$ cat config.mk
export PLATFORM = ihp-sg13g2
export DESIGN_NAME = pll_drp_sequencer_flat
export DESIGN_NICKNAME = d
export VERILOG_FILES = /design/src/rtl/pll_drp_pkg.sv /design/src/rtl/pll_drp_if.sv /design/src/rtl/pll_drp_timer.sv /design/src/rtl/pll_drp_sequencer.sv /design/src/flat_wrapper.sv
export SDC_FILE = /design/constraint.sdc
export NUM_CORES = 1
export LEC_CHECK = 0
export ABC_AREA = 1
export BUFFER_PORTS_ARGS = -buffer_cell sg13g2_buf_2
export CORE_MARGIN = 24
export CORE_UTILIZATION = 29
export DETAILED_ROUTE_END_ITERATION = 16
export GPL_TIMING_DRIVEN = 1
export HOLD_SLACK_MARGIN = 0.05
export SLEW_MARGIN = 20
export SYNTH_ARGS = -nofsm -noshare
export SYNTH_HDL_FRONTEND = slang
export SYNTH_SLANG_ARGS = --single-unit
$ cat constraint.sdc
create_clock -name dclk -period 1.3 [get_ports dclk]
set_input_delay 0.26 -clock dclk [delete_from_list [all_inputs] [get_ports dclk]]
set_output_delay 0.26 -clock dclk [all_outputs]
set_load 0.05 [all_outputs]
$ cat src/rtl/pll_drp_pkg.sv
// Shared constants for the PLL DRP reconfiguration sequencer: widths, error codes, state encoding.
// Verify states exist only when PLL_DRP_VERIFY_EN is defined.
package pll_drp_pkg;

    localparam int DRP_AW = 7;
    localparam int DRP_DW = 16;
    localparam int TMR_W  = 16;

    localparam logic [1:0] ERR_NONE   = 2'd0;
    localparam logic [1:0] ERR_DRDY   = 2'd1;
    localparam logic [1:0] ERR_LOCK   = 2'd2;
    localparam logic [1:0] ERR_VERIFY = 2'd3;

    localparam logic [3:0] ST_IDLE      = 4'd0;
    localparam logic [3:0] ST_HOLD      = 4'd1;
    localparam logic [3:0] ST_FETCH     = 4'd2;
    localparam logic [3:0] ST_RD_REQ    = 4'd3;
    localparam logic [3:0] ST_RD_WAIT   = 4'd4;
    localparam logic [3:0] ST_WR_REQ    = 4'd5;
    localparam logic [3:0] ST_WR_WAIT   = 4'd6;
    localparam logic [3:0] ST_RELEASE   = 4'd7;
    localparam logic [3:0] ST_LOCK_WAIT = 4'd8;
    localparam logic [3:0] ST_ERR       = 4'd9;
    localparam logic [3:0] ST_VFY_REQ   = 4'd10;
    localparam logic [3:0] ST_VFY_WAIT  = 4'd11;

    typedef enum logic [3:0] {
        S_IDLE      = ST_IDLE,
        S_HOLD      = ST_HOLD,
        S_FETCH     = ST_FETCH,
        S_RD_REQ    = ST_RD_REQ,
        S_RD_WAIT   = ST_RD_WAIT,
        S_WR_REQ    = ST_WR_REQ,
        S_WR_WAIT   = ST_WR_WAIT,
        S_RELEASE   = ST_RELEASE,
        S_LOCK_WAIT = ST_LOCK_WAIT,
`ifdef PLL_DRP_VERIFY_EN
        S_VFY_REQ   = ST_VFY_REQ,
        S_VFY_WAIT  = ST_VFY_WAIT,
`endif
        S_ERR       = ST_ERR
    } state_t;

    // Read-modify-write merge: mask bit 1 takes the new data bit.
    function automatic logic [DRP_DW-1:0] rmw_merge(input logic [DRP_DW-1:0] rd,
                                                     input logic [DRP_DW-1:0] mask,
                                                     input logic [DRP_DW-1:0] data);
        return (rd & ~mask) | (data & mask);
    endfunction

endpackage

$ cat src/rtl/pll_drp_if.sv
// Bundles the entry stream and the PLL DRP/reset pins; master = sequencer, slave = host + PLL.
// Entry handshake: an entry transfers on a rising edge where ent_valid && ent_ready; ent_valid
// and the entry fields must hold steady until that edge, and ent_ready never depends on ent_valid.
interface pll_drp_if;
    import pll_drp_pkg::*;

    logic              ent_valid;
    logic              ent_ready;
    logic [DRP_AW-1:0] ent_addr;
    logic [DRP_DW-1:0] ent_mask;
    logic [DRP_DW-1:0] ent_data;
    logic              ent_last;

    logic [DRP_AW-1:0] pll_daddr;
    logic [DRP_DW-1:0] pll_di;
    logic              pll_den;
    logic              pll_dwe;
    logic [DRP_DW-1:0] pll_do;
    logic              pll_drdy;
    logic              pll_rst;
    logic              pll_locked;

    modport master (
        input  ent_valid, ent_addr, ent_mask, ent_data, ent_last,
        output ent_ready,
        output pll_daddr, pll_di, pll_den, pll_dwe, pll_rst,
        input  pll_do, pll_drdy, pll_locked
    );

    modport slave (
        output ent_valid, ent_addr, ent_mask, ent_data, ent_last,
        input  ent_ready,
        input  pll_daddr, pll_di, pll_den, pll_dwe, pll_rst,
        output pll_do, pll_drdy, pll_locked
    );

endinterface

$ cat src/rtl/pll_drp_timer.sv
// Loadable saturating 16-bit down-counter; expired is high whenever the count has reached zero.
module pll_drp_timer
    import pll_drp_pkg::*;
(
    input  logic             clk,
    input  logic             rst_n,
    input  logic             load,
    input  logic [TMR_W-1:0] load_val,
    input  logic             run,
    output logic             expired
);

    logic [TMR_W-1:0] count;

    always_ff @(posedge clk) begin
        if (!rst_n) begin
            count <= '0;
        end else if (load) begin
            count <= load_val;
        end else if (run && (count != '0)) begin
            count <= count - 1'b1;
        end
    end

    assign expired = (count == '0);

endmodule

$ cat src/rtl/pll_drp_sequencer.sv
// Applies (addr, mask, data) read-modify-write entries to a PLL over DRP while holding it in reset,
// then releases reset and waits for lock. Define PLL_DRP_VERIFY_EN to read back each written word.
module pll_drp_sequencer
    import pll_drp_pkg::*;
#(
    parameter int DRDY_TIMEOUT = 64,
    parameter int LOCK_TIMEOUT = 4096,
    parameter int RST_HOLD     = 4
) (
    input  logic       dclk,
    input  logic       rst_n,
    input  logic       start,
    output logic       busy,
    output logic       done,
    output logic       error,
    output logic [1:0] err_code,
    output state_t     dbg_state,
    pll_drp_if.master  bus
);

    state_t            state, next_state;
    logic [TMR_W-1:0]  hold_cnt;
    logic [DRP_AW-1:0] addr_q;
    logic [DRP_DW-1:0] mask_q, data_q, word_q;
    logic              last_q;
    logic              done_q, error_q, pll_rst_q, ever_locked;
    logic [1:0]        err_code_q;

    logic              err_set, ent_take, word_take;
    logic [1:0]        err_val;
    logic              drdy_load, drdy_run, drdy_expired;
    logic              lock_load, lock_run, lock_expired;
    logic              locked_now;

    pll_drp_timer u_drdy_timer (
        .clk      (dclk),
        .rst_n    (rst_n),
        .load     (drdy_load),
        .load_val (TMR_W'(DRDY_TIMEOUT)),
        .run      (drdy_run),
        .expired  (drdy_expired)
    );

    pll_drp_timer u_lock_timer (
        .clk      (dclk),
        .rst_n    (rst_n),
        .load     (lock_load),
        .load_val (TMR_W'(LOCK_TIMEOUT)),
        .run      (lock_run),
        .expired  (lock_expired)
    );

    assign locked_now = (state == S_LOCK_WAIT) && bus.pll_locked;

    always_comb begin
        next_state = state;
        err_set    = 1'b0;
        err_val    = ERR_NONE;
        ent_take   = 1'b0;
        word_take  = 1'b0;
        drdy_load  = 1'b0;
        drdy_run   = 1'b0;
        lock_load  = 1'b0;
        lock_run   = 1'b0;
        case (state)
            S_IDLE:  if (start) next_state = S_HOLD;
            S_HOLD:  if (hold_cnt <= TMR_W'(1)) next_state = S_FETCH;
            S_FETCH: begin
                if (bus.ent_valid) begin
                    ent_take   = 1'b1;
                    next_state = S_RD_REQ;
                end
            end
            S_RD_REQ: begin
                drdy_load  = 1'b1;
                next_state = S_RD_WAIT;
            end
            // DRDY is checked before expiry so a same-cycle DRDY still succeeds.
            S_RD_WAIT: begin
                drdy_run = 1'b1;
                if (bus.pll_drdy) begin
                    word_take  = 1'b1;
                    next_state = S_WR_REQ;
                end else if (drdy_expired) begin
                    err_set    = 1'b1;
                    err_val    = ERR_DRDY;
                    next_state = S_ERR;
                end
            end
            S_WR_REQ: begin
                drdy_load  = 1'b1;
                next_state = S_WR_WAIT;
            end
            S_WR_WAIT: begin
                drdy_run = 1'b1;
                if (bus.pll_drdy) begin
`ifdef PLL_DRP_VERIFY_EN
                    next_state = S_VFY_REQ;
`else
                    next_state = last_q ? S_RELEASE : S_FETCH;
`endif
                end else if (drdy_expired) begin
                    err_set    = 1'b1;
                    err_val    = ERR_DRDY;
                    next_state = S_ERR;
                end
            end
`ifdef PLL_DRP_VERIFY_EN
            S_VFY_REQ: begin
                drdy_load  = 1'b1;
                next_state = S_VFY_WAIT;
            end
            S_VFY_WAIT: begin
                drdy_run = 1'b1;
                if (bus.pll_drdy) begin
                    if (bus.pll_do != word_q) begin
                        err_set    = 1'b1;
                        err_val    = ERR_VERIFY;
                        next_state = S_ERR;
                    end else begin
                        next_state = last_q ? S_RELEASE : S_FETCH;
                    end
                end else if (drdy_expired) begin
                    err_set    = 1'b1;
                    err_val    = ERR_DRDY;
                    next_state = S_ERR;
                end
            end
`endif
            S_RELEASE: begin
                lock_load  = 1'b1;
                next_state = S_LOCK_WAIT;
            end
            S_LOCK_WAIT: begin
                lock_run = 1'b1;
                if (bus.pll_locked) begin
                    next_state = S_IDLE;
                end else if (lock_expired) begin
                    err_set    = 1'b1;
                    err_val    = ERR_LOCK;
                    next_state = S_ERR;
                end
            end
            S_ERR:   next_state = S_IDLE;
            default: next_state = S_IDLE;
        endcase
    end

    always_ff @(posedge dclk) begin
        if (!rst_n) begin
            state       <= S_IDLE;
            hold_cnt    <= '0;
            addr_q      <= '0;
            mask_q      <= '0;
            data_q      <= '0;
            word_q      <= '0;
            last_q      <= 1'b0;
            done_q      <= 1'b0;
            error_q     <= 1'b0;
            err_code_q  <= ERR_NONE;
            pll_rst_q   <= 1'b1;
            ever_locked <= 1'b0;
        end else begin
            state  <= next_state;
            done_q <= locked_now;
            if (locked_now) ever_locked <= 1'b1;

            if ((state == S_IDLE) && start) begin
                error_q    <= 1'b0;
                err_code_q <= ERR_NONE;
                hold_cnt   <= TMR_W'(RST_HOLD);
            end else if ((state == S_HOLD) && (hold_cnt != '0)) begin
                hold_cnt <= hold_cnt - 1'b1;
            end

            if (err_set) begin
                error_q    <= 1'b1;
                err_code_q <= err_val;
            end

            if (ent_take) begin
                addr_q <= bus.ent_addr;
                mask_q <= bus.ent_mask;
                data_q <= bus.ent_data;
                last_q <= bus.ent_last;
            end

            if (word_take) word_q <= rmw_merge(bus.pll_do, mask_q, data_q);

            // Reset is released only for the lock wait; IDLE keeps it asserted until a first lock.
            case (next_state)
                S_LOCK_WAIT: pll_rst_q <= 1'b0;
                S_IDLE:      pll_rst_q <= ~(ever_locked | locked_now);
                default:     pll_rst_q <= 1'b1;
            endcase
        end
    end

    assign busy          = (state != S_IDLE);
    assign done          = done_q;
    assign error         = error_q;
    assign err_code      = err_code_q;
    assign dbg_state     = state;
    assign bus.ent_ready = (state == S_FETCH);
    assign bus.pll_den   = (state == S_RD_REQ) || (state == S_WR_REQ)
`ifdef PLL_DRP_VERIFY_EN
                           || (state == S_VFY_REQ)
`endif
                           ;
    assign bus.pll_dwe   = (state == S_WR_REQ);
    assign bus.pll_daddr = addr_q;
    assign bus.pll_di    = word_q;
    assign bus.pll_rst   = pll_rst_q;

endmodule

$ cat src/flat_wrapper.sv
// flat-port wrapper written by rule: the top's interface ports become plain ports
module pll_drp_sequencer_flat import pll_drp_pkg::*;
#(
    parameter int DRDY_TIMEOUT = 64,
    parameter int LOCK_TIMEOUT = 4096,
    parameter int RST_HOLD     = 4
)
  (dclk, rst_n, start, busy, done, error, err_code, dbg_state, bus_ent_valid, bus_ent_addr, bus_ent_mask, bus_ent_data, bus_ent_last, bus_ent_ready, bus_pll_daddr, bus_pll_di, bus_pll_den, bus_pll_dwe, bus_pll_rst, bus_pll_do, bus_pll_drdy, bus_pll_locked);
  pll_drp_if bus_i ();
  input  logic dclk;
  input  logic rst_n;
  input  logic start;
  output logic busy;
  output logic done;
  output logic error;
  output logic [1:0] err_code;
  output state_t dbg_state;
  input wire logic [$bits(bus_i.ent_valid)-1:0] bus_ent_valid;
  input wire logic [$bits(bus_i.ent_addr)-1:0] bus_ent_addr;
  input wire logic [$bits(bus_i.ent_mask)-1:0] bus_ent_mask;
  input wire logic [$bits(bus_i.ent_data)-1:0] bus_ent_data;
  input wire logic [$bits(bus_i.ent_last)-1:0] bus_ent_last;
  output wire logic [$bits(bus_i.ent_ready)-1:0] bus_ent_ready;
  output wire logic [$bits(bus_i.pll_daddr)-1:0] bus_pll_daddr;
  output wire logic [$bits(bus_i.pll_di)-1:0] bus_pll_di;
  output wire logic [$bits(bus_i.pll_den)-1:0] bus_pll_den;
  output wire logic [$bits(bus_i.pll_dwe)-1:0] bus_pll_dwe;
  output wire logic [$bits(bus_i.pll_rst)-1:0] bus_pll_rst;
  input wire logic [$bits(bus_i.pll_do)-1:0] bus_pll_do;
  input wire logic [$bits(bus_i.pll_drdy)-1:0] bus_pll_drdy;
  input wire logic [$bits(bus_i.pll_locked)-1:0] bus_pll_locked;
  assign bus_i.ent_valid = bus_ent_valid;
  assign bus_i.ent_addr = bus_ent_addr;
  assign bus_i.ent_mask = bus_ent_mask;
  assign bus_i.ent_data = bus_ent_data;
  assign bus_i.ent_last = bus_ent_last;
  assign bus_ent_ready = bus_i.ent_ready;
  assign bus_pll_daddr = bus_i.pll_daddr;
  assign bus_pll_di = bus_i.pll_di;
  assign bus_pll_den = bus_i.pll_den;
  assign bus_pll_dwe = bus_i.pll_dwe;
  assign bus_pll_rst = bus_i.pll_rst;
  assign bus_i.pll_do = bus_pll_do;
  assign bus_i.pll_drdy = bus_pll_drdy;
  assign bus_i.pll_locked = bus_pll_locked;
  pll_drp_sequencer #(.DRDY_TIMEOUT(DRDY_TIMEOUT), .LOCK_TIMEOUT(LOCK_TIMEOUT), .RST_HOLD(RST_HOLD)) u_core (.dclk(dclk), .rst_n(rst_n), .start(start), .busy(busy), .done(done), .error(error), .err_code(err_code), .dbg_state(dbg_state), .bus(bus_i));
endmodule
# Word-level counts from Yosys, hierarchy flattened
# Index checks and enable logic that the tools add are counted.
[word_totals] ff_bits=114 in_bits=62 output_inout_bits=36 elab_cells=99
[op_classes] addsub=3 n_lt_le_gt_ge=1 n_eq_ne=9 mux=39 bitwise_logic=7 n_reduce_logical=23
[op_table] cell="$reduce_bool A16 Y1" n=3
[op_table] cell="$sub A16 B1 Y16 const B" n=3
[op_table] cell="$pmux W4 S9" n=1
[op_table] cell="$and A16 B16 Y16" n=2
[op_table] cell="$logic_not A16 Y1" n=2
[op_table] cell="$mux W4" n=8
[op_table] cell="$mux W13" n=2
[op_table] cell="$eq A4 B3 Y1 const B" n=4
[op_table] cell="$le A16 B1 Y1 const B" n=1
[op_table] cell="$not A16 Y16" n=1
[op_table] cell="$or A16 B16 Y16" n=1
[op_table] cell="$mux W1" n=15
[op_table] cell="$mux W7" n=2
[op_table] cell="$mux W2" n=5
[op_table] cell="$reduce_or A2 Y1" n=5
[op_table] cell="$mux W3" n=3
[op_table] cell="$eq A4 B2 Y1 const B" n=2
[op_table] cell="$eq A4 B4 Y1 const B" n=2
[op_table] cell="$logic_not A4 Y1" n=2
[op_table] cell="$reduce_bool A2 Y1" n=4
[op_table] cell="$logic_and A1 B1 Y1" n=5
[op_table] cell="$eq A4 B1 Y1 const B" n=1
[op_table] cell="$pmux W1 S2" n=2
[op_table] cell="$pmux W2 S2" n=1
[op_table] cell="other kinds (4)" n=5

# Depth between registers and ports, before layout
# Gate-level depths: netlist of run 1.
[depth] depth_word=6 ltp_mapped=12 depth_no_buf=12

# Modules after synthesis
# A second synthesis of run 1 with hierarchy kept.
[unflattened] cells_unflattened=792 area_unflattened_um2=11207.5
[modules_own_cells] mod="pll_drp_sequencer" instances=1 cells_each=489 area_per_inst_um2=7279.4 seq_area_each_um2=4017.1
[modules_own_cells] mod="pll_drp_timer (u_core.u_drdy_timer)" instances=1 cells_each=165 area_per_inst_um2=2044.8 seq_area_each_um2=783.8
[modules_own_cells] mod="pll_drp_timer (u_core.u_lock_timer)" instances=1 cells_each=138 area_per_inst_um2=1883.3 seq_area_each_um2=783.8

# Worst setup path after synthesis of run 1
# OpenSTA, ideal clock, no wires.
[synth_path] kind="register -> register" from="register u_core.state[2], in the netlist u_core.dbg_state[2]" to="register u_core.u_drdy_timer.count[7]" setup_time_ps=126 t_arrival_ps=1705 path_slack_ps=-530 stages_incl_launch_ff=9 path_buffers=1 path_cell_list="dfrbpq_1 > nand2_2 > nor3_1 > a21oi_1 > inv_1 > nor2_1 > inv_2 > buf_2 > a21oi_1"
[synth_between] elab_chain_len=4 elab_cells_between_ends=10 cone_classes="eq/ne (4); mux (2); reduce/logical (4)"
[synth_lines] item="start, declared" line_no="pll_drp_sequencer.sv:21" source="state_t state, next_state;"
[synth_lines] item="start signal, assigned" line_no="pll_drp_sequencer.sv:164" source="state <= next_state;"
[synth_lines] item="$eq A4 B3 Y1"
[synth_lines] item="named net bus_pll_dwe" line_no="flat_wrapper.sv:27" source="output wire logic [$bits(bus_i.pll_dwe)-1:0] bus_pll_dwe;"
[synth_lines] item="$reduce_or A2 Y1 (no line)"
[synth_lines] item="$mux W1" line_no="pll_drp_sequencer.sv:65" source="case (state)"
[synth_lines] item="$reduce_or A2 Y1 (no line)"
[synth_lines] item="end signal, assigned" line_no="pll_drp_timer.sv:19" source="count <= load_val;"
[synth_lines] item="end signal, assigned" line_no="pll_drp_timer.sv:21" source="count <= count - 1'b1;"
[synth_lines] item="end, declared" line_no="pll_drp_timer.sv:13" source="logic [TMR_W-1:0] count;"
# The timed path passes the listed nets, and every way through them passes these cells.
# A chain may end at the register's enable or synchronous reset.

# Final worst setup path of run 1
[layout_path] from="register u_core.state[3], in the netlist u_core.dbg_state[3]" to="output bus_pll_den"
[layout_between] elab_chain_len=2 elab_cells_between_ends=3 cone_classes="eq/ne (2); reduce/logical (1)"
[layout_lines] item="$eq A4 B2 Y1 / $eq A4 B3 Y1 (equally long branches)" line_no="pll_drp_sequencer.sv:205" source="assign bus.pll_den = (state == S_RD_REQ) || (state == S_WR_REQ)"
[layout_lines] item="$logic_or A1 B1 Y1 *" line_no="pll_drp_sequencer.sv:205"
[layout_lines] item="end, declared" line_no="flat_wrapper.sv:26" source="output wire logic [$bits(bus_i.pll_den)-1:0] bus_pll_den;"
# Every way passes the cells marked *; elsewhere a longest branch is shown, timed or not.

==> results of run 1 <==
-- power groups by stage --
stage | logic (W) | registers, W | clock network, W
2_1_floorplan | 0.00152 | 0.00553 | 0
3_3_place_gp | 0.00213 | 0.00545 | 0
3_5_place_dp | 0.00216 | 0.00546 | 0
4_1_cts | 0.00220 | 0.00542 | 0.00519
5_1_grt | 0.00276 | 0.00547 | 0.00539
6_report | 0.00248 | 0.00544 | 0.00512
-- state kept, by name (all words and copies together), names as in the netlist, 2 cells and up --
name and cells:
u_core.bus.pll_di 16, u_core.data_q 16, u_core.hold_cnt 16, u_core.mask_q 16, u_core.u_drdy_timer.count 16, u_core.u_lock_timer.count 16
u_core.bus.pll_daddr 7, u_core.dbg_state 4, u_core.err_code 2
-- logic make-up after synthesis --
group	Yosys count
compound gates	202
other cells	1
simple gates	201
flops	114
xor+xnor	4
buf+inv	124
-- per-stage QoR --
step                cell area [um2]  power [W]  std cells  TNS (ns)
floorplan                     10900    0.00705        759    -0.107
global placement              12000    0.00758        882         0
detailed placement            12000    0.00762        882         0
CTS                           13700     0.0128        947   -0.0250
global route                  14100     0.0136        980    -0.452
finish                        14100     0.0130        980   -0.0160
-- cells in the mapped netlist (5+ instances only) --
| cell | count |
|---|---|
| a21o_1 | 5 |
| dfrbpq_1 | 114 |
| nand2b_1 | 9 |
| inv_1 | 87 |
| nor2b_1 | 20 |
| nor3_1 | 6 |
| buf_1 | 21 |
| nor2_2 | 8 |
| o21ai_1 | 70 |
| nor3_2 | 6 |
| nand3_1 | 25 |
| a21oi_1 | 126 |
| inv_2 | 8 |
| and2_1 | 5 |
| nand2_2 | 10 |
| nand2_1 | 61 |
| nand3b_1 | 7 |
| nor2_1 | 31 |
-- per-layer routing --
layer   wire (um)  vias to the layer above
Metal2      10700                     2063
Metal3       9890                       33
Metal1          -                     2763
Metal4        132                        0
Metal5          0                        -
-- worst paths after layout --
kind | from | endpoint | slack, ns | depth (start not counted)
worst max-delay path | u_core.dbg_state[3] | bus_pll_den | -0.02 | 6
worst min-delay path | bus_ent_addr[4] | u_core.bus.pll_daddr[4] | 0.1 | 3
worst max register to register | u_core.u_lock_timer.count[0] | u_core.u_lock_timer.count[3] | 0.07 | 12
worst min register to register | u_core.hold_cnt[15] | u_core.hold_cnt[15] | 0.28 | 2
-- what timing repair did --
| action | CTS | global route |
|---|---|---|
| hold endpoints to repair | 1 | 0 |
| resized for setup | 9 | 32 |
| endpoints found under the setup margin | 4 | 83 |
| setup buffers | 2 | 33 |
| pin swaps | 1 | 21 |
| cloned | 0 | 0 |
| hold buffers | 1 | 0 |
-- area by class of cell --
class / instances / area [um2]
Tie cell: 114 / 827
Timing Repair Buffer: 184 / 1710
Inverter: 98 / 590
Clock buffer: 49 / 1500
Clock inverter: 14 / 76.2
Sequential cell: 114 / 5600
Fill cell: 2123 / 19700
Multi-Input combinational cell: 407 / 3770
-- cell usage in the layout (no fill, tap or decap), types with 5 or more instances in the layout --
| cell type | netlist | layout |
|---|---|---|
| dfrbpq_1 | 114 | 104 |
| nand2_1 | 61 | 59 |
| inv_2 | 8 | 10 |
| buf_1 | 21 | 68 |
| nor3_1 | 6 | 5 |
| a21o_1 | 5 | 5 |
| nor3_2 | 6 | 7 |
| tiehi | 1 | 114 |
| o21ai_1 | 70 | 70 |
| buf_4 | 2 | 5 |
| nor2_1 | 31 | 25 |
| inv_4 | 3 | 7 |
| buf_16 | 0 | 18 |
| nor2_2 | 8 | 14 |
| nand3b_1 | 7 | 7 |
| buf_2 | 2 | 104 |
| and2_1 | 5 | 5 |
| nand2b_1 | 9 | 9 |
| inv_1 | 87 | 95 |
| dfrbpq_2 | 0 | 10 |
| nor2b_1 | 20 | 20 |
| nand3_1 | 25 | 25 |
| nand2_2 | 10 | 12 |
| a21oi_1 | 126 | 123 |
| buf_8 | 1 | 37 |
-- worst max-delay path: stages (launching register included) --
cell and delay, ns:
dfrbpq_2 0.20, inv_4 0.03, nand2_2 0.05, nor3_2 0.18, a21oi_2 0.09, inv_4 0.06
buf_16 0.08
==> impl_metrics.env, run 1 <==
export IMPL_finalWirelength_mm=20.8
export IMPL_post_place_worst_slack_ns=0.0290
export IMPL_yosys_area_share_simple_pct=17.8
export IMPL_post_drt_via_cell_ratio=4.96
export IMPL_first_iter_violations=146
export IMPL_ys_ff_latch=114
export IMPL_floorplan_die_area_um2=55000
export IMPL_synth_compound_area_share_pct=18.4
export IMPL_worst_setup_path_end_kind="output pin"
export IMPL_largest_net_degree_at_the_start_of_global_routing=17
export IMPL_final_layout_size_suffix_gt1_share_pct=23.9
export IMPL_ir_drop_mv=14.2
export IMPL_pwr_density_cell_nw_per_um2=926
export IMPL_power_net_switching_w=0.00313
export IMPL_cts_tree="done"
export IMPL_post_synthesis_sequential_area_ratio_pct=55.3
export IMPL_global_route_layer_with_the_greatest_usage="Metal2"
export IMPL_post_synth_xor_area_fraction_pct=0.575
export IMPL_layout_worst_path_cycle_share_pct=101
export IMPL_global_route_usage_total_pct=5.07
export IMPL_postSynthAreaPerCell_um2=15.6
export IMPL_worstSetupStartpointType="flip-flop"
export IMPL_grt_antenna_before_repair=0
export IMPL_maxCapViolCount=0
export IMPL_rsz0062_at_grt="true"
export IMPL_grt_ovfl_total=0
export IMPL_dr_total_vias=4859
export IMPL_timing_worst_slew_pin_value_ns=0.220
export IMPL_layout_setup_ws_ns=-0.0160
export IMPL_clockPowerShare_pct=39.3
export IMPL_clock_root_buffer="buf_8"
export IMPL_gp_congestion=0.533
export IMPL_starting_density_of_the_core_pct=29.9
export IMPL_synth_yosys_warnings=1
export IMPL_seq_power_share_pct=41.7
export IMPL_worst_path_max_fanout=3
export IMPL_area_of_the_core_um2=33800
export IMPL_tritoncts_num_sinks=114
export IMPL_fin_skew_ns=0.00424
export IMPL_fanout_violations=1
export IMPL_synth_cell_types=31
export IMPL_cts_clk_slew_worst_paths_ns=0.02
export IMPL_grt_metal4_usage_pct=0
export IMPL_die_height_um=235
export IMPL_drt_drc_violations_left=0
export IMPL_yosys_most_used_dff="dfrbpq_1"
export IMPL_cp_data_arrival_time_ns=1.06
export IMPL_post_synth_mux_area_share_pct=0
export IMPL_global_route_usage_metal3_pct=9.07
export IMPL_design_final_nets=1030
export IMPL_die_width_um=235
export IMPL_final_hold_viol_count=0
export IMPL_fin_util_pct=41.7
export IMPL_power_share_switching_pct=24.0
export IMPL_buffer_depth_of_the_longest_clock_path=3
export IMPL_achievable_frequency_mhz=760
export IMPL_finalMaxSlewViolations=0
export IMPL_synthCells=646
export IMPL_route_antenna_remaining_nets=0
export IMPL_synthDominantAreaCellType="dfrbpq_1"
export IMPL_status="finished with violations"
export IMPL_worstSkewPairLatency_ns=0.37
export IMPL_relSlewSlack_pct=91.2
export IMPL_dpl_hpwl_mm=15.9
export IMPL_hold_path_class="in -> reg"
export IMPL_first_pass_grt_wire_length_mm=31.6
export IMPL_cts_htree_levels=5
export IMPL_dominant_combinational_cell_family_by_area_after_synthesis="compound AO/OA/AOI/OAI gates"
export IMPL_cts_buffers=49
export IMPL_layout_area_overhead_vs_synth_pct=39.5
export IMPL_period_minus_slack_ns=1.32
export IMPL_dr_pass1_iters=4
export IMPL_n_antenna_cell=0
export IMPL_failed_checks="fanout limit, setup timing"
export IMPL_synth_area_leaders="dfrbpq_1 55%, a21oi_1 11%, o21ai_1 6.3%"
export IMPL_comb_power_share_pct=19.0
export IMPL_setup_violations=1
export IMPL_nWellTaps=0
export IMPL_setup_worst_path_class="reg -> out"
export IMPL_leakagePower_nw=1310
export IMPL_drt_wl_cell_um=21.2
export IMPL_synth_area_um2=10100
export IMPL_p_int_w=0.00990
export IMPL_grt_pass1_vias=4968
export IMPL_worst_hold_slack_ns=0.0971
export IMPL_cp_required_ns=1.04
export IMPL_io_buffer_count=97
export IMPL_grt_util_metal2_pct=11.4
export IMPL_num_io_pins=98
export IMPL_synth_largest_type_area_fraction_pct=55.3
export IMPL_placement_rows=48
No activity file was read; power rests on OpenSTA's default activity.
==> run 2, diff against run 1 <==
- ABC_AREA: 1 -> unset
- CORE_UTILIZATION: 29 -> 35
- SKIP_LAST_GASP: unset -> 1
==> impl_metrics.env, run 2 <==
export IMPL_synth_area_um2=10500
export IMPL_period_minus_slack_ns=1.29
export IMPL_grt_antenna_before_repair=0
export IMPL_synth_compound_area_share_pct=8.89
export IMPL_cp_required_ns=1.04
export IMPL_global_route_usage_total_pct=5.68
export IMPL_floorplan_die_area_um2=49000
export IMPL_post_drt_via_cell_ratio=5.15
export IMPL_ys_ff_latch=114
export IMPL_first_iter_violations=166
export IMPL_finalWirelength_mm=20.9
export IMPL_layout_area_overhead_vs_synth_pct=36.4
export IMPL_drt_wl_cell_um=23.1
export IMPL_postSynthAreaPerCell_um2=17.9
export IMPL_worst_setup_path_end_kind="output pin"
export IMPL_layout_cells_most_common_list="114 x tiehi, 106 x dfrbpq_1, 105 x buf_2"
export IMPL_post_synth_mux_area_share_pct=8.11
export IMPL_achievable_frequency_mhz=773
export IMPL_synthCells=586
export IMPL_rsz0062_at_grt="true"
export IMPL_yosys_most_used_dff="dfrbpq_1"
export IMPL_synth_area_leaders="dfrbpq_1 53%, mux2_1 8.1%, and2_1 4.7%"
export IMPL_yosys_area_share_simple_pct=23.6
export IMPL_gp_congestion=0.522
export IMPL_cp_data_arrival_time_ns=1.03
export IMPL_route_antenna_remaining_nets=0
export IMPL_relSlewSlack_pct=84.8
export IMPL_synth_largest_type_area_fraction_pct=53.1
export IMPL_buffer_depth_of_the_longest_clock_path=3
export IMPL_worstSkewPairLatency_ns=0.36
export IMPL_largest_net_degree_at_the_start_of_global_routing=17
export IMPL_final_layout_size_suffix_gt1_share_pct=23.5
export IMPL_tritoncts_num_sinks=114
export IMPL_yosys_top_cells_count="114 x dfrbpq_1, 54 x and2_1, 51 x a21oi_1, 50 x nor2_1, 47 x mux2_1"
export IMPL_design_final_nets=958
export IMPL_worstSetupStartpointType="flip-flop"
export IMPL_io_buffer_count=97
export IMPL_ir_drop_mv=14.3
export IMPL_setup_worst_path_class="reg -> out"
export IMPL_dr_total_vias=4680
export IMPL_final_common_cell="tiehi"
export IMPL_dr_pass1_iters=4
export IMPL_drt_drc_violations_left=0
export IMPL_layout_filler_cells=1702
export IMPL_grt_pass1_vias=4854
export IMPL_cts_htree_levels=5
export IMPL_setup_violations=0
export IMPL_clock_root_buffer="buf_8"
export IMPL_cts_clk_slew_worst_paths_ns=0.02
export IMPL_final_hold_viol_count=0
export IMPL_worst_path_max_fanout=7
export IMPL_leakagePower_nw=1040
export IMPL_placement_rows=45
export IMPL_die_height_um=221
export IMPL_dpl_hpwl_mm=15.7
export IMPL_status="finished with violations"
export IMPL_fin_skew_ns=0.00645
export IMPL_nWellTaps=0
export IMPL_stdcell_area_um2=14300
export IMPL_fanout_violations=1
export IMPL_hold_buffers=0
export IMPL_first_pass_grt_wire_length_mm=31.5
export IMPL_n_antenna_cell=0
export IMPL_synth_yosys_warnings=1
export IMPL_total_power_w=0.0110
export IMPL_die_width_um=221
export IMPL_failed_checks="fanout limit"
export IMPL_synth_cell_types=36
export IMPL_area_of_the_core_um2=29500
export IMPL_synthDominantAreaCellType="dfrbpq_1"
export IMPL_synth_most_common_cell="dfrbpq_1"
export IMPL_timing_worst_slew_pin_value_ns=0.382
export IMPL_post_synthesis_sequential_area_ratio_pct=53.1
export IMPL_pwr_density_cell_nw_per_um2=769
export IMPL_grt_ovfl_total=0
export IMPL_hold_path_class="in -> reg"
export IMPL_dominant_combinational_cell_family_by_area_after_synthesis="simple AND/OR/NAND/NOR gates"
export IMPL_starting_density_of_the_core_pct=35.7
export IMPL_num_io_pins=98
export IMPL_finalMaxSlewViolations=0
export IMPL_maxCapViolCount=0
export IMPL_post_synth_xor_area_fraction_pct=1.79
export IMPL_cts_buffers=49
export IMPL_layout_worst_path_cycle_share_pct=99.5
export IMPL_cts_tree="done"
export IMPL_placedInstanceArea_um2=12300
-- run 2: layout make-up --
type                    instances  area [um2]  area share [%]
flip-flops and latches        114        5600            39.0
inverters                      12        65.3           0.455
clock inverters                14        76.2           0.531
repair buffers                184        1750            12.2
clock buffers                  49        1500            10.5
tie cells                     114         827            5.77
multi-input cells             421        4520            31.5
-- run 2: critical path, stage by stage (launching register included) --
cell and delay, ns:
dfrbpq_2 0.23, buf_8 0.10, nand2b_1 0.09, nor2_2 0.12, buf_8 0.12
-- run 2: worst paths after layout --
path / slack (ns) / cells after the start / from / to
max: 0.006 / 4 / u_core.dbg_state[0] / bus_pll_den
min: 0.13 / 2 / bus_pll_locked / u_core.done
min reg2reg: 0.29 / 2 / u_core.u_drdy_timer.count[15] / u_core.u_drdy_timer.count[15]
max reg2reg: 0.05 / 6 / u_core.dbg_state[3] / u_core.hold_cnt[5]
-- run 2: kinds of logic (layout without fill, tap and decap cells) --
kind of cell,after synthesis,after routing
AOI/OAI and AO/OA,101,101
muxes,47,47
and+or+nand+nor,260,260
xor gates and xnor gates,13,13
buffers and inverters,50,259
DFF,114,114
other,1,114
-- run 2: power breakdown --
part	internal [W]	switching [W]	total [W]
Combinational	0.000466	0.000515	0.000981
Sequential	0.00490	0.0000588	0.00496
Clock	0.00367	0.00142	0.00510
Total	0.00904	0.00200	0.0110
-- run 2: per-stage QoR --
step	util, %	hold WS [ns]	TNS (ns)	worst slack [ns]	cells
after CTS	47.4	0.109	-0.0351	-0.0280	877
after floorplan	-	0.263	0	0.0244	699
final	48.7	0.127	0	0.00633	908
after global placement	41.7	0.280	0	0.0217	808
after detailed placement	41.7	0.280	0	0.00355	808
after global routing	48.7	0.106	-0.247	-0.0902	908
-- run 2: what timing repair did --
item                                    4_1_cts  5_1_grt
resized for setup                            10       23
endpoints found under the setup margin        6       37
pin swaps                                     2       20
setup buffers                                 6       31
-- run 2: per-layer routing --
metal   up-vias  track usage [%]  wire length, um
Metal4        0                0              406
Metal2     1991             13.0            10900
Metal5        -                0                0
Metal1     2618                -                -
Metal3       71             9.99             9610
==> run 3, diff against run 2 <==
==> constraint.sdc (replaced) <==
create_clock -name dclk -period 1.3 [get_ports dclk]
set_input_delay 0.13 -clock dclk [delete_from_list [all_inputs] [get_ports dclk]]
set_output_delay 0.13 -clock dclk [all_outputs]
set_load 0.05 [all_outputs]
==> impl_metrics.env, run 3 (synthesis gave the netlist of run 2 again) <==
export IMPL_first_pass_grt_wire_length_mm=32.0
export IMPL_n_antenna_cell=0
export IMPL_global_route_usage_total_pct=5.76
export IMPL_setup_violations=0
export IMPL_relSlewSlack_pct=84.0
export IMPL_achievable_frequency_mhz=796
export IMPL_design_final_nets=987
export IMPL_cts_htree_levels=5
export IMPL_largest_net_degree_at_the_start_of_global_routing=17
export IMPL_layout_worst_path_cycle_share_pct=96.6
export IMPL_worstSkewPairLatency_ns=0.38
export IMPL_wl_metal3_mm=9.66
export IMPL_power_share_switching_pct=18.0
export IMPL_worst_hold_path_num_cells=6
export IMPL_fanout_violations=1
export IMPL_grt_antenna_before_repair=0
export IMPL_metal4_length_um=210
export IMPL_finalMaxSlewViolations=0
export IMPL_die_height_um=221
export IMPL_power_net_switching_w=0.00199
export IMPL_total_power_w=0.0111
export IMPL_num_io_pins=98
export IMPL_maxCapViolCount=0
export IMPL_grt_ovfl_total=0
export IMPL_worst_setup_path_end_kind="flip-flop"
export IMPL_seq_power_share_pct=44.8
export IMPL_critical_path_top_delay_family="simple AND/OR/NAND/NOR gates"
export IMPL_cts_clk_slew_worst_paths_ns=0.02
export IMPL_worstSetupStartpointType="flip-flop"
export IMPL_drt_wl_cell_um=22.4
export IMPL_timing_critical_path_slowest_stage_cell="or4_1"
export IMPL_layout_setup_ws_ns=0.0441
export IMPL_cp_required_ns=1.56
export IMPL_setup_worst_path_class="reg -> reg"
export IMPL_footprint_of_the_multi_input_gates_um2=4500
export IMPL_failed_checks="fanout limit"
export IMPL_starting_density_of_the_core_pct=35.7
export IMPL_finalWirelength_mm=21.0
export IMPL_fin_skew_ns=0.0177
export IMPL_p_int_w=0.00907
export IMPL_cp_cell_sequence="or4_1 -> nor4_2 -> buf_2 -> a21oi_2 -> nand3b_1 -> mux2_1"
export IMPL_area_of_the_core_um2=29500
export IMPL_ir_drop_mv=6.42
export IMPL_place_inst=808
export IMPL_status="finished with violations"
export IMPL_layout_filler_cells=1663
export IMPL_final_common_cell="tiehi"
export IMPL_gp_congestion=0.523
export IMPL_critPathBufInv=1
export IMPL_leakagePower_nw=1020
export IMPL_post_drt_via_cell_ratio=5.12
export IMPL_io_buffer_count=97
export IMPL_placement_rows=45
export IMPL_grt_pass1_vias=4963
export IMPL_final_hold_viol_count=0
export IMPL_first_iter_violations=195
export IMPL_fin_tns_setup_ns=0
export IMPL_ff2ff_path_depth=6
export IMPL_pwr_density_cell_nw_per_um2=746
export IMPL_worst_path_max_fanout=4
export IMPL_post_place_worst_slack_ns=0.00353
export IMPL_clockPowerShare_pct=46.1
export IMPL_hold_path_class="in -> reg"
export IMPL_die_width_um=221
export IMPL_cts_tree="done"
export IMPL_instances_no_fill=938
export IMPL_register_area_um2=5600
export IMPL_route_antenna_remaining_nets=0
export IMPL_worst_hold_slack_ns=0.0772
export IMPL_critical_path_max_stage_delay_ns=0.26
export IMPL_rsz0062_at_grt="true"
export IMPL_period_minus_slack_ns=1.26
export IMPL_worstSetupPathDepth=6
export IMPL_nWellTaps=0
export IMPL_floorplan_die_area_um2=49000
export IMPL_timing_worst_slew_pin_value_ns=0.401
export IMPL_dr_total_vias=4798
export IMPL_cts_buffers=49
export IMPL_layout_area_overhead_vs_synth_pct=41.0
export IMPL_buffer_depth_of_the_longest_clock_path=3
export IMPL_dr_pass1_iters=6
export IMPL_drt_drc_violations_left=0
export IMPL_tritoncts_num_sinks=114
export IMPL_clock_root_buffer="buf_8"
export IMPL_dpl_hpwl_mm=15.7
export IMPL_detail_route_wirelength_metal2_mm=11.1
export IMPL_final_layout_size_suffix_gt1_share_pct=21.4
export IMPL_layout_cells_most_common_list="114 x tiehi, 107 x dfrbpq_1, 104 x buf_2"
export IMPL_cp_data_arrival_time_ns=1.51
export IMPL_comb_power_share_pct=9.0
-- run 3: cell count changes in the layout (fill, tap and decap cells not counted), sizes merged --
cell | before | now
buf | 233 | 220
dlygate4sd3 | 0 | 43
-- run 3: layout make-up --
cell class	count	share of cell area [%]
flip-flops and latches	114	37.7
multi-input cells	421	30.3
repair buffers	213	15.2
clock buffers	50	10.2
tie cells	114	5.58
clock inverters	14	0.514
inverters	12	0.440
-- run 3: timing repair --
| action | CTS | global route |
|---|---|---|
| hold buffers | 42 | 1 |
| hold endpoints to repair | 44 | 1 |
| setup buffers | 1 | 22 |
| setup endpoints to repair | 4 | 23 |
| pin swaps | 1 | 20 |
| resized for setup | 1 | 15 |
-- run 3: final timing paths --
kind / to / from / slack, ns
worst max-delay path: u_core.hold_cnt[4] / u_core.hold_cnt[11] / 0.04
worst min-delay path: u_core.bus.pll_di[13] / bus_pll_do[13] / 0.08
worst max register to register: u_core.hold_cnt[4] / u_core.hold_cnt[11] / 0.04
worst min register to register: u_core.u_drdy_timer.count[15] / u_core.u_drdy_timer.count[15] / 0.29
-- run 3: power by group through the flow --
stage	combinational (W)	clock [W]	sequential, W
floorplan	0.000572	0	0.00502
CTS	0.000925	0.00517	0.00496
global route	0.00109	0.00538	0.00497
finish	0.000996	0.00510	0.00496
global placement	0.000842	0	0.00499
detailed placement	0.000842	0	0.00499
-- run 3: stage by stage --
step	utilization, %	cell area [um2]
floorplan	-	11300
global placement	41.7	12300
detailed placement	41.7	12300
CTS	49.4	14600
global route	50.3	14800
finish	50.3	14800
-- run 3: per-layer routing --
layer / up-vias / share of wire (%) / GRT usage, %
Metal4: 0 / 1.0 / 0.0723
Metal5: - / 0 / 0
Metal3: 48 / 46 / 9.93
Metal1: 2673 / - / -
Metal2: 2077 / 53 / 13.4
-- run 3: tightest hold or removal path, stage by stage --
cell and delay (ns):
buf_2 0.06, nor2b_1 0.07, a21oi_1 0.04, nand2_1 0.05, o21ai_1 0.04, nor2_1 0.03
